**config.mk**
```make
export PLATFORM = ihp-sg13g2
export DESIGN_NAME = ifu_npc
export DESIGN_NICKNAME = d
export VERILOG_FILES = /design/src/rtl/ifu_npc_pkg.sv /design/src/rtl/ifu_npc_calc.sv /design/src/rtl/ifu_npc.sv
export SDC_FILE = /design/constraint.sdc
export NUM_CORES = 1
export LEC_CHECK = 0
export BUFFER_PORTS_ARGS = -buffer_cell sg13g2_buf_4
export CAP_MARGIN = 25
export CORE_MARGIN = 17
export CORE_UTILIZATION = 50
export DETAILED_ROUTE_END_ITERATION = 7
export HOLD_SLACK_MARGIN = 0.15
export PLACE_DENSITY = 0.77
export SLEW_MARGIN = 20
export SYNTH_ARGS = -nofsm -noshare
export SYNTH_HDL_FRONTEND = slang
export SYNTH_SLANG_ARGS = --single-unit
```
**constraint.sdc**
```tcl
create_clock -name clk -period 2.3 [get_ports clk]
set_input_delay 0.345 -clock clk [delete_from_list [all_inputs] [get_ports clk]]
set_output_delay 0.345 -clock clk [all_outputs]
set_load 0.1 [all_outputs]
```
**src/rtl/ifu_npc_pkg.sv**
```systemverilog
// npc_pkg: next-PC op encodings and reset constants shared by the fetch unit.
package npc_pkg;

    typedef enum logic [1:0] {
        NPC_SEQ = 2'b00,
        NPC_BR  = 2'b01,
        NPC_J   = 2'b10,
        NPC_JR  = 2'b11
    } npc_op_e;

    localparam logic [31:0] PC_RESET_DEF  = 32'h0000_3000;
    localparam logic [31:0] NOP_INSTR_DEF = 32'h0000_0000;

endpackage

```
**src/rtl/ifu_npc_calc.sv**
```systemverilog
// npc_calc: combinational redirect target and taken decision for the
// control instruction currently held in D.
import npc_pkg::*;

module npc_calc (
    input  logic [31:0] pc_d,
    input  logic [31:0] instr_d,
    input  logic [31:0] rs,
    input  logic [1:0]  op,
    input  logic        zero,
    input  logic        br_ne,
    output logic [31:0] target,
    output logic        taken
);

    logic [31:0] pc4_d;
    logic [31:0] br_tgt;
    logic [31:0] j_tgt;
    logic        unused_opcode;

    assign pc4_d         = pc_d + 32'd4;
    assign br_tgt        = pc4_d + {{14{instr_d[15]}}, instr_d[15:0], 2'b00};
    assign j_tgt         = {pc4_d[31:28], instr_d[25:0], 2'b00};
    assign unused_opcode = ^instr_d[31:26];

    // Select target and taken by op; jr target is passed through unmasked.
    always_comb begin
        target = pc4_d;
        taken  = 1'b0;
        case (npc_op_e'(op))
            NPC_BR: begin
                target = br_tgt;
                taken  = zero ^ br_ne;
            end
            NPC_J: begin
                target = j_tgt;
                taken  = 1'b1;
            end
            NPC_JR: begin
                target = rs;
                taken  = 1'b1;
            end
            default: begin
                target = pc4_d;
                taken  = 1'b0;
            end
        endcase
    end

endmodule

```
**src/rtl/ifu_npc.sv**
```systemverilog
// ifu_npc: F-stage PC and IF/ID pipeline register with D-stage redirect,
// single delay slot. Optional macro BRANCH_LIKELY_EN adds likely_i, which
// nullifies the delay slot of an untaken branch-likely.
import npc_pkg::*;

module ifu_npc #(
    parameter logic [31:0] PC_RESET  = PC_RESET_DEF,
    parameter logic [31:0] NOP_INSTR = NOP_INSTR_DEF
) (
    input  logic        clk,
    input  logic        reset,
    input  logic        stall_i,
    input  logic [31:0] instr_f_i,
    input  logic [1:0]  npc_op_i,
    input  logic        zero_i,
    input  logic        br_ne_i,
    input  logic [31:0] rs_d_i,
`ifdef BRANCH_LIKELY_EN
    input  logic        likely_i,
`endif
    output logic [31:0] pc_f_o,
    output logic [31:0] instr_d_o,
    output logic [31:0] pc_d_o,
    output logic [31:0] pc8_d_o,
    output logic        redirect_o
);

    logic [31:0] pc_f_q;
    logic [31:0] instr_d_q;
    logic [31:0] pc_d_q;
    logic [31:0] target;
    logic        taken;
    logic        nullify;

    npc_calc u_calc (
        .pc_d    (pc_d_q),
        .instr_d (instr_d_q),
        .rs      (rs_d_i),
        .op      (npc_op_i),
        .zero    (zero_i),
        .br_ne   (br_ne_i),
        .target  (target),
        .taken   (taken)
    );

    assign redirect_o = taken & ~stall_i;

`ifdef BRANCH_LIKELY_EN
    // Untaken branch-likely squashes the slot; the PC still advances by 4.
    assign nullify = (npc_op_i == NPC_BR) & likely_i & ~taken & ~stall_i;
`else
    assign nullify = 1'b0;
`endif

    // PC and IF/ID update: reset beats stall, stall beats redirect.
    always_ff @(posedge clk) begin
        if (reset) begin
            pc_f_q    <= PC_RESET;
            instr_d_q <= NOP_INSTR;
            pc_d_q    <= PC_RESET;
        end else if (!stall_i) begin
            pc_f_q    <= redirect_o ? target : (pc_f_q + 32'd4);
            instr_d_q <= nullify ? NOP_INSTR : instr_f_i;
            pc_d_q    <= pc_f_q;
        end
    end

    assign pc_f_o    = pc_f_q;
    assign instr_d_o = instr_d_q;
    assign pc_d_o    = pc_d_q;
    assign pc8_d_o   = pc_d_q + 32'd8;

endmodule

```
Word-level counts from Yosys, hierarchy flattened

Cells that the tools add are included.
Widths: inputs -> output; s select.

Add/subtract/negate cells: 4
Equal/unequal tests: 3
Mux-type cells: 3
Bitwise logic cells: 3
Reductions and logical operators: 1

Operator list:

| cell                  | count |
|---|---|
| $pmux 32 s3           | 1 |
| $add 32x3->32 const B | 2 |
| $add 32x32->32        | 1 |
| $add 32x4->32 const B | 1 |
| $mux 32               | 1 |
| $eq 2x2->1 const B    | 2 |
| $eq 2x1->1 const B    | 1 |
| $pmux 1 s2            | 1 |
| $reduce_or 2->1       | 1 |
| $and 1x1->1           | 1 |
| $not 1->1             | 1 |
| $xor 1x1->1           | 1 |

Flip-flop bits (word level): 96
Input port bits: 71
Output and inout bits: 129
Word-level logic and storage cells: 17

Depth between registers and ports, before layout

Gate-level depths: netlist (run 1).

Depth after elaboration: 5
Gate-level depth with buffers: 15
Mapped depth without buffers: 11

Hierarchy

A second synthesis (run 1) with hierarchy kept.

Cells, all modules: 1247
Area total of the unflattened synthesis: 16002.2 sq um

Modules (own cells, without submodules):

| module   | instances | cells each | area an instance (sq um) | sequential area each (sq um) |
|---|---|---|---|---|
| ifu_npc  | 1         | 633        | 9699.4                   | 4702.9 |
| npc_calc | 1         | 614        | 6302.8                   | 0.0 |

Worst setup path before layout (run 1)

OpenSTA, ideal clock, no wires.

Kind: register -> output
Start: reg pc_d_q[4] (netlist: pc_d_o[4])
End: out pc8_d_o[31]
Arrival time: 2.267 ns
Required time: 1.955 ns
Slack: -0.312 ns
Stages on the path, launching flop included: 9
Path buffers: 2
Cell sequence: dfrbpq_1 > buf_16 > and4_1 > buf_8 > nand3_1 > nor4_2 > nand3_1 > nor3_1 > xor2_1

Longest elaborated chain between the ends: 1

Ends and longest elaborated chain:

| element                  | RTL line      | text |
|---|---|---|
| start: declaration       | ifu_npc.sv:30 | `logic [31:0] pc_d_q;` |
| start signal: assignment | ifu_npc.sv:64 | `pc_d_q <= pc_f_q;` |
| $add 32x4->32            | ifu_npc.sv:71 | `assign pc8_d_o = pc_d_q + 32'd8;` |
| end: declaration         | ifu_npc.sv:24 | `output logic [31:0] pc8_d_o,` |

No other way between the ends.

Worst setup path in the final report (run 1)

Start: reg pc_d_q[7] (netlist: pc_d_o[7])
End: reg pc_f_q[31] (netlist: pc_f_o[31])

Longest elaborated chain between the ends: 4

Ends and longest elaborated chain:

| element                | RTL line           | text |
|---|---|---|
| $add 32x3->32 *        | ifu_npc_calc.sv:21 | `assign pc4_d = pc_d + 32'd4;` |
| $add 32x32->32         | ifu_npc_calc.sv:22 | `assign br_tgt = pc4_d + {{14{instr_d[15]}}, instr_d[15:0], 2'b00};` |
| $pmux 32 s3 *          | ifu_npc_calc.sv:30 | `case (npc_op_e'(op))` |
| $mux 32 *              | ifu_npc.sv:62      | `pc_f_q <= redirect_o ? target : (pc_f_q + 32'd4);` |
| end signal: assignment | ifu_npc.sv:62      |  |
| end: declaration       | ifu_npc.sv:28      | `logic [31:0] pc_f_q;` |

Every way passes the cells marked *; elsewhere a longest branch is shown, timed or not.
A chain may end at the register's enable or synchronous reset.

==> results.py, run 1 <==
metrics = {
    "placed_design": {
        "placed_area_um2": 19000,
        "pre_cts_slack_ns": -0.0147,
        "io_buffers": 199,
        "place_hpwl_um": 34500,
        "gp_congestion": 0.562,
    },
    "die": {
        "die_area_um2": 43200,
        "ios": 200,
        "dieHeight_um": 208,
        "rows": 45,
        "nWellTaps": 0,
        "start_util_pct": 51.3,
        "die_width_um": 208,
        "design.core.area_um2": 29500,
    },
    "clock_tree": {
        "tritoncts": "done",
        "cts_buffers": 17,
        "cts-htree-levels": 4,
        "cts_root_buffer": "buf_8",
        "cts.hold.buffers_added": 0,
        "clk_path_buf_depth": 2,
        "clock-sinks": 96,
        "clock_latency_ns": 0.30,
        "path_clk_slew_ns": 0.03,
    },
    "global_routing": {
        "grt_pass1_vias": 9407,
        "overflow": 0,
        "grt_pass1_wl_um": 64400,
        "grt_max_degree": 17,
        "grt.total_usage_pct": 12.9,
        "antenna_found_initial": 0,
    },
    "worst_setup_path": {
        "critPathRequiredTime_ns": 2.47,
        "start_kind": "register",
        "r2r_cells": 15,
        "r2r_slack_ns": -0.004,
        "path_class": "register to register",
        "critPathMaxFanout": 7,
        "arrival_ns": 2.47,
        "endpoint_kind": "register",
    },
    "sta": {
        "period_minus_slack_ns": 2.30,
        "holdWs_ns": 0.203,
        "setup_viol": 1,
        "slew_headroom_pct": 76.2,
        "hold_viol_final": 0,
        "setup_ws_ns": -0.00413,
        "rsz0062_at_grt": "yes",
        "clock.fmax_ghz": 0.434,
        "fin_skew_ns": 0.00310,
        "finalMaxSlewViolations": 0,
        "min_period_over_period_pct": 100,
        "worst_pin_slew_ns": 0.598,
        "setup_tns_ns": -0.00413,
        "drv_fanout": 1,
    },
    "routing": {
        "firstDrtPassIters": 7,
        "vias": 9710,
        "vias_per_cell": 6.13,
        "antenna_left": 0,
        "wl_per_cell_um": 27.0,
        "drt_iter0_markers": 790,
        "drc": 0,
        "drt_wl_total_um": 42800,
    },
    "synthesis": {
        "synth_xor_area_share_pct": 7.39,
        "yosys-top-cells-area": "dfrbpq_1 31%, nand2_1 9.1%, a21oi_1 7.4%",
        "synth.distinct_cells": 36,
        "synth.largest_area_cell": "dfrbpq_1",
        "syn_inst": 1163,
        "avgSynthCellArea_um2": 13.0,
        "synth_compound_area_share_pct": 17.1,
        "synthMuxAreaShare_pct": 3.12,
        "syn_area_um2": 15100,
        "synth-simple-area-share_pct": 32.3,
        "synth_top_area_share_pct": 31.1,
        "ys_seq_area_share_pct": 31.1,
        "ys_seq_elements": 96,
        "yosys_warnings": 1,
        "synth_comb_area_leader": "simple AND/OR/NAND/NOR gates",
    },
    "job": {
        "max_cap_violations": 0,
    },
    "pwr": {
        "power.total_mw": 5.12,
        "powerDensity_nw_per_um2": 251,
        "swShare_pct": 25.7,
        "internal_power_mw": 3.80,
        "seqPwrFrac_pct": 47.4,
        "irDropWorstVdd_v": 0.00638,
        "pwr-share-comb_pct": 19.8,
        "switchingPower_mw": 1.32,
        "p_leak_nw": 696,
        "pwr-share-clk_pct": 32.8,
    },
    "min_path": {
        "hold_depth": 2,
        "hold_path_class": "input pin to register",
    },
    "finish": {
        "final_nets": 1643,
        "area_growth_pct": 35.0,
        "drive_above_1_share_pct": 19.9,
        "design_area_um2": 20400,
        "diodes": 0,
    },
    "run_status": {
        "violations": "fanout limit, setup timing",
        "status": "finished, violations left",
    },
}
[state kept, by name, summed over array words and instances, names as in the netlist]
register	count
pc_f_o	32
instr_d_o	32
pc_d_o	32
[synth_stat cells, drive strengths merged]
| master | count |
|---|---|
| inv | 37 |
| nor4 | 24 |
| a21o | 21 |
| mux2 | 26 |
| and4 | 13 |
| or4 | 8 |
| and3 | 16 |
| or3 | 11 |
| or2 | 19 |
| nand3 | 42 |
| buf | 126 |
| a22oi | 12 |
| xnor2 | 53 |
| o21ai | 65 |
| xor2 | 24 |
| tiehi | 1 |
| nor3 | 54 |
| nor2b | 7 |
| nand3b | 7 |
| a221oi | 33 |
| nor2 | 82 |
| nand2 | 192 |
| nand4 | 25 |
| and2 | 26 |
| a21oi | 124 |
| dfrbpq | 96 |
| nand2b | 19 |
[layout make-up]
type                    instances  area, µm²
multi-input cells             903       9220
fillers                      1518       9060
flip-flops and latches         96       4750
repair buffers                421       4680
clock buffers                  32        858
tie cells                      96        697
inverters                      37        203
[power groups by stage]
| stage | Sequential [mW] | Clock, mW | Combinational (mW) |
|---|---|---|---|
| finish | 2.43 | 1.68 | 1.01 |
| detailed placement | 2.45 | 0 | 0.982 |
| global placement | 2.45 | 0 | 0.971 |
| floorplan | 2.68 | 0 | 0.431 |
| CTS | 2.43 | 1.69 | 0.986 |
| global route | 2.44 | 1.76 | 1.08 |
[cell families after synthesis]
logic type,after synthesis
AND/OR/NAND/NOR,545
buffers and inverters,163
multiplexers,26
XOR/XNOR,77
other,1
AO/OA/AOI/OAI,255
flip-flops,96
[placed cells by master, fill, tap and decap left out, types with 26 or more instances in the layout]
cell / netlist / layout
buf_4: 11 / 205
buf_1: 96 / 202
nand2_1: 189 / 188
a21oi_1: 124 / 118
tiehi: 1 / 96
nor2_1: 81 / 80
dfrbpq_1: 96 / 70
o21ai_1: 65 / 65
xnor2_1: 53 / 53
nor3_1: 49 / 45
nand3_1: 42 / 42
inv_1: 36 / 36
a221oi_1: 33 / 33
mux2_1: 26 / 26
dfrbpq_2: 0 / 26
[path summary, 6_finish.rpt]
path,startpoint,end
worst min-delay path,reset,pc_f_o[31]$_SDFFE_PP0N_
worst max-delay path,pc_d_o[7]$_SDFFE_PP0N_,pc_f_o[31]$_SDFFE_PP0N_
worst min register to register,instr_d_o[27]$_SDFFE_PP0N_,instr_d_o[27]$_SDFFE_PP0N_
worst max register to register,pc_d_o[7]$_SDFFE_PP0N_,pc_f_o[31]$_SDFFE_PP0N_
[layer usage]
metal | wire (µm) | up-vias | share of wire, % | track usage [%]
Metal1 | - | 4816 | - | -
Metal2 | 20400 | 4491 | 48 | 30.7
Metal3 | 19700 | 401 | 46 | 21.1
Metal4 | 2730 | 2 | 6.4 | 0.915
Metal5 | 5 | - | 0.012 | 0
[through the flow]
step | util [%] | instances
after global placement | 64.3 | 1509
after global routing | 69.3 | 1585
after floorplan | - | 1258
after CTS | 67.4 | 1544
final | 69.3 | 1585
after detailed placement | 64.3 | 1509
[critical path, cell delays in order, from the launching register on]
cell      delay [ns]
dfrbpq_2        0.23
buf_1           0.09
nand2_2         0.11
nor4_2          0.21
buf_1           0.13
nand4_1         0.11
buf_2           0.12
xnor2_1         0.11
buf_2           0.15
inv_1           0.06
o21ai_1         0.11
nand3_1         0.19
nor4_2          0.18
a21o_1          0.14
nand3_1         0.09
a221oi_1        0.14
[what timing repair did]
| action | 4_1_cts | 5_1_grt |
|---|---|---|
| pin swaps | 7 | 50 |
| setup endpoints to repair | 1 | 19 |
| setup buffers | 3 | 41 |
| gates resized for setup | 1 | 42 |
(Power assumes the default switching activity.)
==> inputs of run 2 (changes only) <==
--- a/config.mk
+++ b/config.mk
@@ -13,4 +13,5 @@
 export HOLD_SLACK_MARGIN = 0.15
 export PLACE_DENSITY = 0.77
+export SKIP_CTS_REPAIR_TIMING = 1
 export SLEW_MARGIN = 20
 export SYNTH_ARGS = -nofsm -noshare
==> constraint.sdc (replaced) <==
create_clock -name clk -period 2.3 [get_ports clk]
set_input_delay 0.115 -clock clk [delete_from_list [all_inputs] [get_ports clk]]
set_output_delay 0.115 -clock clk [all_outputs]
set_load 0.1 [all_outputs]
==> results.py, run 2 (same netlist as run 1, synthesis figures left out) <==
metrics = {
    "die": {
        "nWellTaps": 0,
        "start_util_pct": 51.3,
        "rows": 45,
        "die_width_um": 208,
        "ios": 200,
        "die_area_um2": 43200,
        "design.core.area_um2": 29500,
        "dieHeight_um": 208,
    },
    "finish": {
        "layout_common_cells": "218 x buf_1, 205 x buf_4, 189 x nand2_1",
        "multi_input_area_um2": 9130,
        "layout_commonest_cell": "buf_1",
        "regArea_um2": 4750,
        "final_nets": 1702,
        "area_growth_pct": 39.8,
        "n_fill_cell": 1445,
        "drive_above_1_share_pct": 18.5,
        "diodes": 0,
    },
    "pwr": {
        "pwr-share-comb_pct": 20.6,
        "pwr-share-clk_pct": 32.1,
        "p_leak_nw": 670,
        "seqPwrFrac_pct": 47.3,
        "switchingPower_mw": 1.31,
        "power.total_mw": 5.14,
        "irDropWorstVdd_v": 0.00662,
        "swShare_pct": 25.6,
        "powerDensity_nw_per_um2": 243,
        "internal_power_mw": 3.82,
    },
    "sta": {
        "period_minus_slack_ns": 2.44,
        "finalMaxSlewViolations": 0,
        "setup_ws_ns": -0.144,
        "setup_tns_ns": -0.509,
        "holdWs_ns": 0.148,
        "worst_pin_slew_ns": 0.426,
        "clock.fmax_ghz": 0.409,
        "rsz0062_at_grt": "yes",
        "fin_skew_ns": 0.00399,
        "drv_fanout": 1,
        "setup_viol": 11,
        "min_period_over_period_pct": 106,
        "slew_headroom_pct": 83.0,
        "hold_viol_final": 0,
    },
    "routing": {
        "vias": 10200,
        "wl_metal4_um": 3450,
        "wl_metal3_um": 20100,
        "antenna_left": 0,
        "drt-metal2-wl_um": 21600,
        "vias_per_cell": 6.20,
        "drc": 0,
        "drt_iter0_markers": 818,
        "drt_wl_total_um": 45400,
        "firstDrtPassIters": 5,
        "wl_per_cell_um": 27.6,
    },
    "placed_design": {
        "gp_congestion": 0.598,
        "place_hpwl_um": 34600,
        "io_buffers": 199,
    },
    "worst_setup_path": {
        "path_delay_family": "simple AND/OR/NAND/NOR gates",
        "slowest_delay_ns": 0.30,
        "start_kind": "register",
        "critPathRequiredTime_ns": 2.46,
        "cpMostUsedCell": "a221oi_1",
        "critPathMaxFanout": 7,
        "path_buf_inv": 3,
        "cpMaxStageDelayCell": "and4_2",
        "path_class": "register to register",
        "arrival_ns": 2.60,
        "path_cells": "and4_2, nand4_1, a221oi_1, o21ai_1, buf_1, nand2_1, a21o_1, a221oi_1, buf_2, or4_1, buf_2, nand4_1, nand3_1, a221oi_1",
        "endpoint_kind": "register",
    },
    "global_routing": {
        "grt_pass1_wl_um": 64800,
        "overflow": 0,
        "antenna_found_initial": 0,
        "grt_max_degree": 17,
        "grt_pass1_vias": 9351,
        "grt.total_usage_pct": 13.0,
    },
    "clock_tree": {
        "tritoncts": "done",
        "clock-sinks": 96,
        "cts_buffers": 17,
        "clk_path_buf_depth": 2,
        "clock_latency_ns": 0.30,
        "path_clk_slew_ns": 0.03,
        "cts_root_buffer": "buf_8",
        "cts-htree-levels": 4,
    },
    "run_status": {
        "violations": "fanout limit, setup timing",
        "status": "finished, violations left",
    },
    "job": {
        "max_cap_violations": 0,
    },
    "min_path": {
        "hold_path_class": "input pin to register",
    },
}
## run 2: changes by cell type in the layout (fill, tap and decap cells not counted)
cell	delta
buf_8	+2
nor4_2	-6
buf_2	-5
nor2_2	+1
nor4_1	+6
nand2_2	-1
buf_1	+16
nor3_1	+3
nor3_2	-3
nor2_1	-1
dlygate4sd3_1	+43
nand2_1	+1
## run 2: layer usage
metal / share of wire [%] / GRT usage (%)
Metal2: 48 / 31.3
Metal5: 0.42 / 0
Metal4: 7.6 / 0.740
Metal3: 44 / 21.2
## run 2: final timing paths
check                                to  slack, ns                        from  cells after the start
min reg2reg  instr_d_o[29]$_SDFFE_PP0N_       0.30  instr_d_o[29]$_SDFFE_PP0N_                      2
max             pc_f_o[31]$_SDFFE_PP0N_      -0.14      pc_d_o[3]$_SDFFE_PP0N_                     14
min              pc_f_o[8]$_SDFFE_PP0N_       0.15                   rs_d_i[8]                      4
max reg2reg     pc_f_o[31]$_SDFFE_PP0N_      -0.14      pc_d_o[3]$_SDFFE_PP0N_                     14
## run 2: per-stage QoR
| step | instance area (µm²) | utilization [%] | setup slack (ns) | instances |
|---|---|---|---|---|
| floorplan | 15900 | - | -0.0449 | 1258 |
| global placement | 19000 | 64.6 | -0.0328 | 1520 |
| detailed placement | 19000 | 64.6 | -0.0795 | 1520 |
| CTS | 19900 | 67.4 | -0.106 | 1549 |
| global route | 21100 | 71.7 | -0.234 | 1641 |
| finish | 21100 | 71.7 | -0.144 | 1641 |
## run 2: power by group through the flow
stage	combinational, mW	sequential (mW)	clock (mW)
6_report	1.06	2.43	1.65
5_1_grt	1.12	2.44	1.73
4_1_cts	0.984	2.43	1.67
3_5_place_dp	0.979	2.45	0
3_3_place_gp	0.971	2.45	0
2_1_floorplan	0.431	2.68	0
## run 2: worst register-to-register path: cells and delay by family, from the launching register on
family	cells	stage delay, ns
AO/OA/AOI/OAI	5	0.75
flip-flops	1	0.21
buffers and inverters	3	0.37
AND/OR/NAND/NOR	6	0.99
## run 2: final cells by class
type                       instances  area share, %
clock buffer                      29           3.96
inverter                          37          0.961
multi-input combinational        903           43.2
sequential                        96           22.5
tie                               96           3.30
timing repair buffer             480           26.1
==> inputs of run 3 (changes only) <==
Settings changed: CORE_UTILIZATION 50 to 52, PLACE_DENSITY 0.77 to 0.79.
==> results.py, run 3 (same netlist as run 1, synthesis figures left out) <==
metrics = {
    "run_status": {
        "status": "finished, violations left",
        "violations": "fanout limit, setup timing",
    },
    "sta": {
        "rsz0062_at_grt": "yes",
        "drv_fanout": 1,
        "setup_ws_ns": -0.0940,
        "slew_headroom_pct": 83.6,
        "setup_viol": 7,
        "finalMaxSlewViolations": 0,
        "holdWs_ns": 0.159,
        "setup_tns_ns": -0.343,
        "min_period_over_period_pct": 104,
        "fin_skew_ns": 0.00508,
        "hold_viol_final": 0,
        "clock.fmax_ghz": 0.418,
        "period_minus_slack_ns": 2.39,
        "worst_pin_slew_ns": 0.411,
    },
    "finish": {
        "multi_input_area_um2": 9140,
        "n_fill_cell": 1344,
        "regArea_um2": 4750,
        "utilization_pct": 74.2,
        "stdcell_count": 1635,
        "layout_commonest_cell": "buf_1",
        "drive_above_1_share_pct": 18.4,
        "final_nets": 1694,
        "design_area_um2": 21000,
        "area_growth_pct": 38.7,
        "diodes": 0,
        "layout_common_cells": "218 x buf_1, 206 x buf_4, 188 x nand2_1",
    },
    "routing": {
        "wl_metal4_um": 3090,
        "drc": 0,
        "antenna_left": 0,
        "wl_metal3_um": 20400,
        "wl_per_cell_um": 27.1,
        "vias_per_cell": 6.15,
        "firstDrtPassIters": 4,
        "drt-metal2-wl_um": 20600,
        "drt_wl_total_um": 44300,
        "vias": 10100,
        "drt_iter0_markers": 736,
    },
    "die": {
        "die_width_um": 205,
        "ios": 200,
        "start_util_pct": 53.5,
        "design.core.area_um2": 28300,
        "rows": 44,
        "nWellTaps": 0,
        "dieHeight_um": 205,
        "die_area_um2": 41800,
    },
    "clock_tree": {
        "cts_buffers": 17,
        "tritoncts": "done",
        "clk_path_buf_depth": 2,
        "clock_latency_ns": 0.30,
        "cts-htree-levels": 4,
        "cts_root_buffer": "buf_8",
        "path_clk_slew_ns": 0.03,
        "clock-sinks": 96,
    },
    "placed_design": {
        "place_inst": 1523,
        "gp_congestion": 0.575,
        "placed_area_um2": 19000,
        "place_hpwl_um": 35000,
        "io_buffers": 199,
        "pre_cts_slack_ns": -0.0201,
    },
    "pwr": {
        "p_leak_nw": 602,
        "irDropWorstVdd_v": 0.0112,
        "powerDensity_nw_per_um2": 246,
        "power.total_mw": 5.15,
    },
    "global_routing": {
        "grt_max_degree": 17,
        "grt_pass1_wl_um": 64700,
        "overflow": 0,
        "grt.total_usage_pct": 13.3,
        "antenna_found_initial": 0,
        "grt_pass1_vias": 9509,
    },
    "worst_setup_path": {
        "arrival_ns": 2.54,
        "critPathMaxFanout": 7,
        "slowest_delay_ns": 0.27,
        "start_kind": "register",
        "cpMaxStageDelayCell": "and4_2",
        "path_cells": "and4_2, buf_2, and3_1, a221oi_1, o21ai_1, buf_2, nand2_1, a21o_1, a221oi_1, buf_2, or4_1, buf_1, a21o_1, nand3_1, a221oi_1",
        "endpoint_kind": "register",
        "critPathRequiredTime_ns": 2.45,
        "path_class": "register to register",
    },
    "job": {
        "max_cap_violations": 0,
    },
    "min_path": {
        "hold_path_class": "input pin to register",
    },
}
run 3: final timing paths:
kind,start,end,slack [ns],cells after the start
max reg2reg,pc_d_o[3]$_SDFFE_PP0N_,pc_f_o[31]$_SDFFE_PP0N_,-0.09,15
max,pc_d_o[3]$_SDFFE_PP0N_,pc_f_o[31]$_SDFFE_PP0N_,-0.09,15
min reg2reg,instr_d_o[31]$_SDFFE_PP0N_,instr_d_o[31]$_SDFFE_PP0N_,0.30,2
min,rs_d_i[4],pc_f_o[4]$_SDFFE_PP0N_,0.16,5
run 3: critical path: cells and delay by family, from the launching register on:
family          cells  cell delay [ns]
compound gates      6             0.79
simple gates        5             0.73
flops               1             0.20
buf+inv             4             0.52
run 3: layout make-up:
cell class	instances	share of cell area [%]
clock buffers	31	4.06
inverters	37	0.969
multi-input cells	903	43.6
flip-flops and latches	96	22.7
tie cells	96	3.32
repair buffers	472	25.4
run 3: power breakdown:
| group | switching, mW | total, mW | internal (mW) |
|---|---|---|---|
| logic | 0.693 | 1.06 | 0.363 |
| registers | 0.0734 | 2.43 | 2.35 |
| clock network | 0.559 | 1.67 | 1.11 |
| total | 1.33 | 5.15 | 3.83 |
run 3: layer usage:
metal,global-route usage [%],part of all wire [%],vias to the layer above
Metal1,-,-,4911
Metal2,31.6,47,4639
Metal3,22.4,46,478
Metal4,0.393,7.0,31
Metal5,0,0.38,-
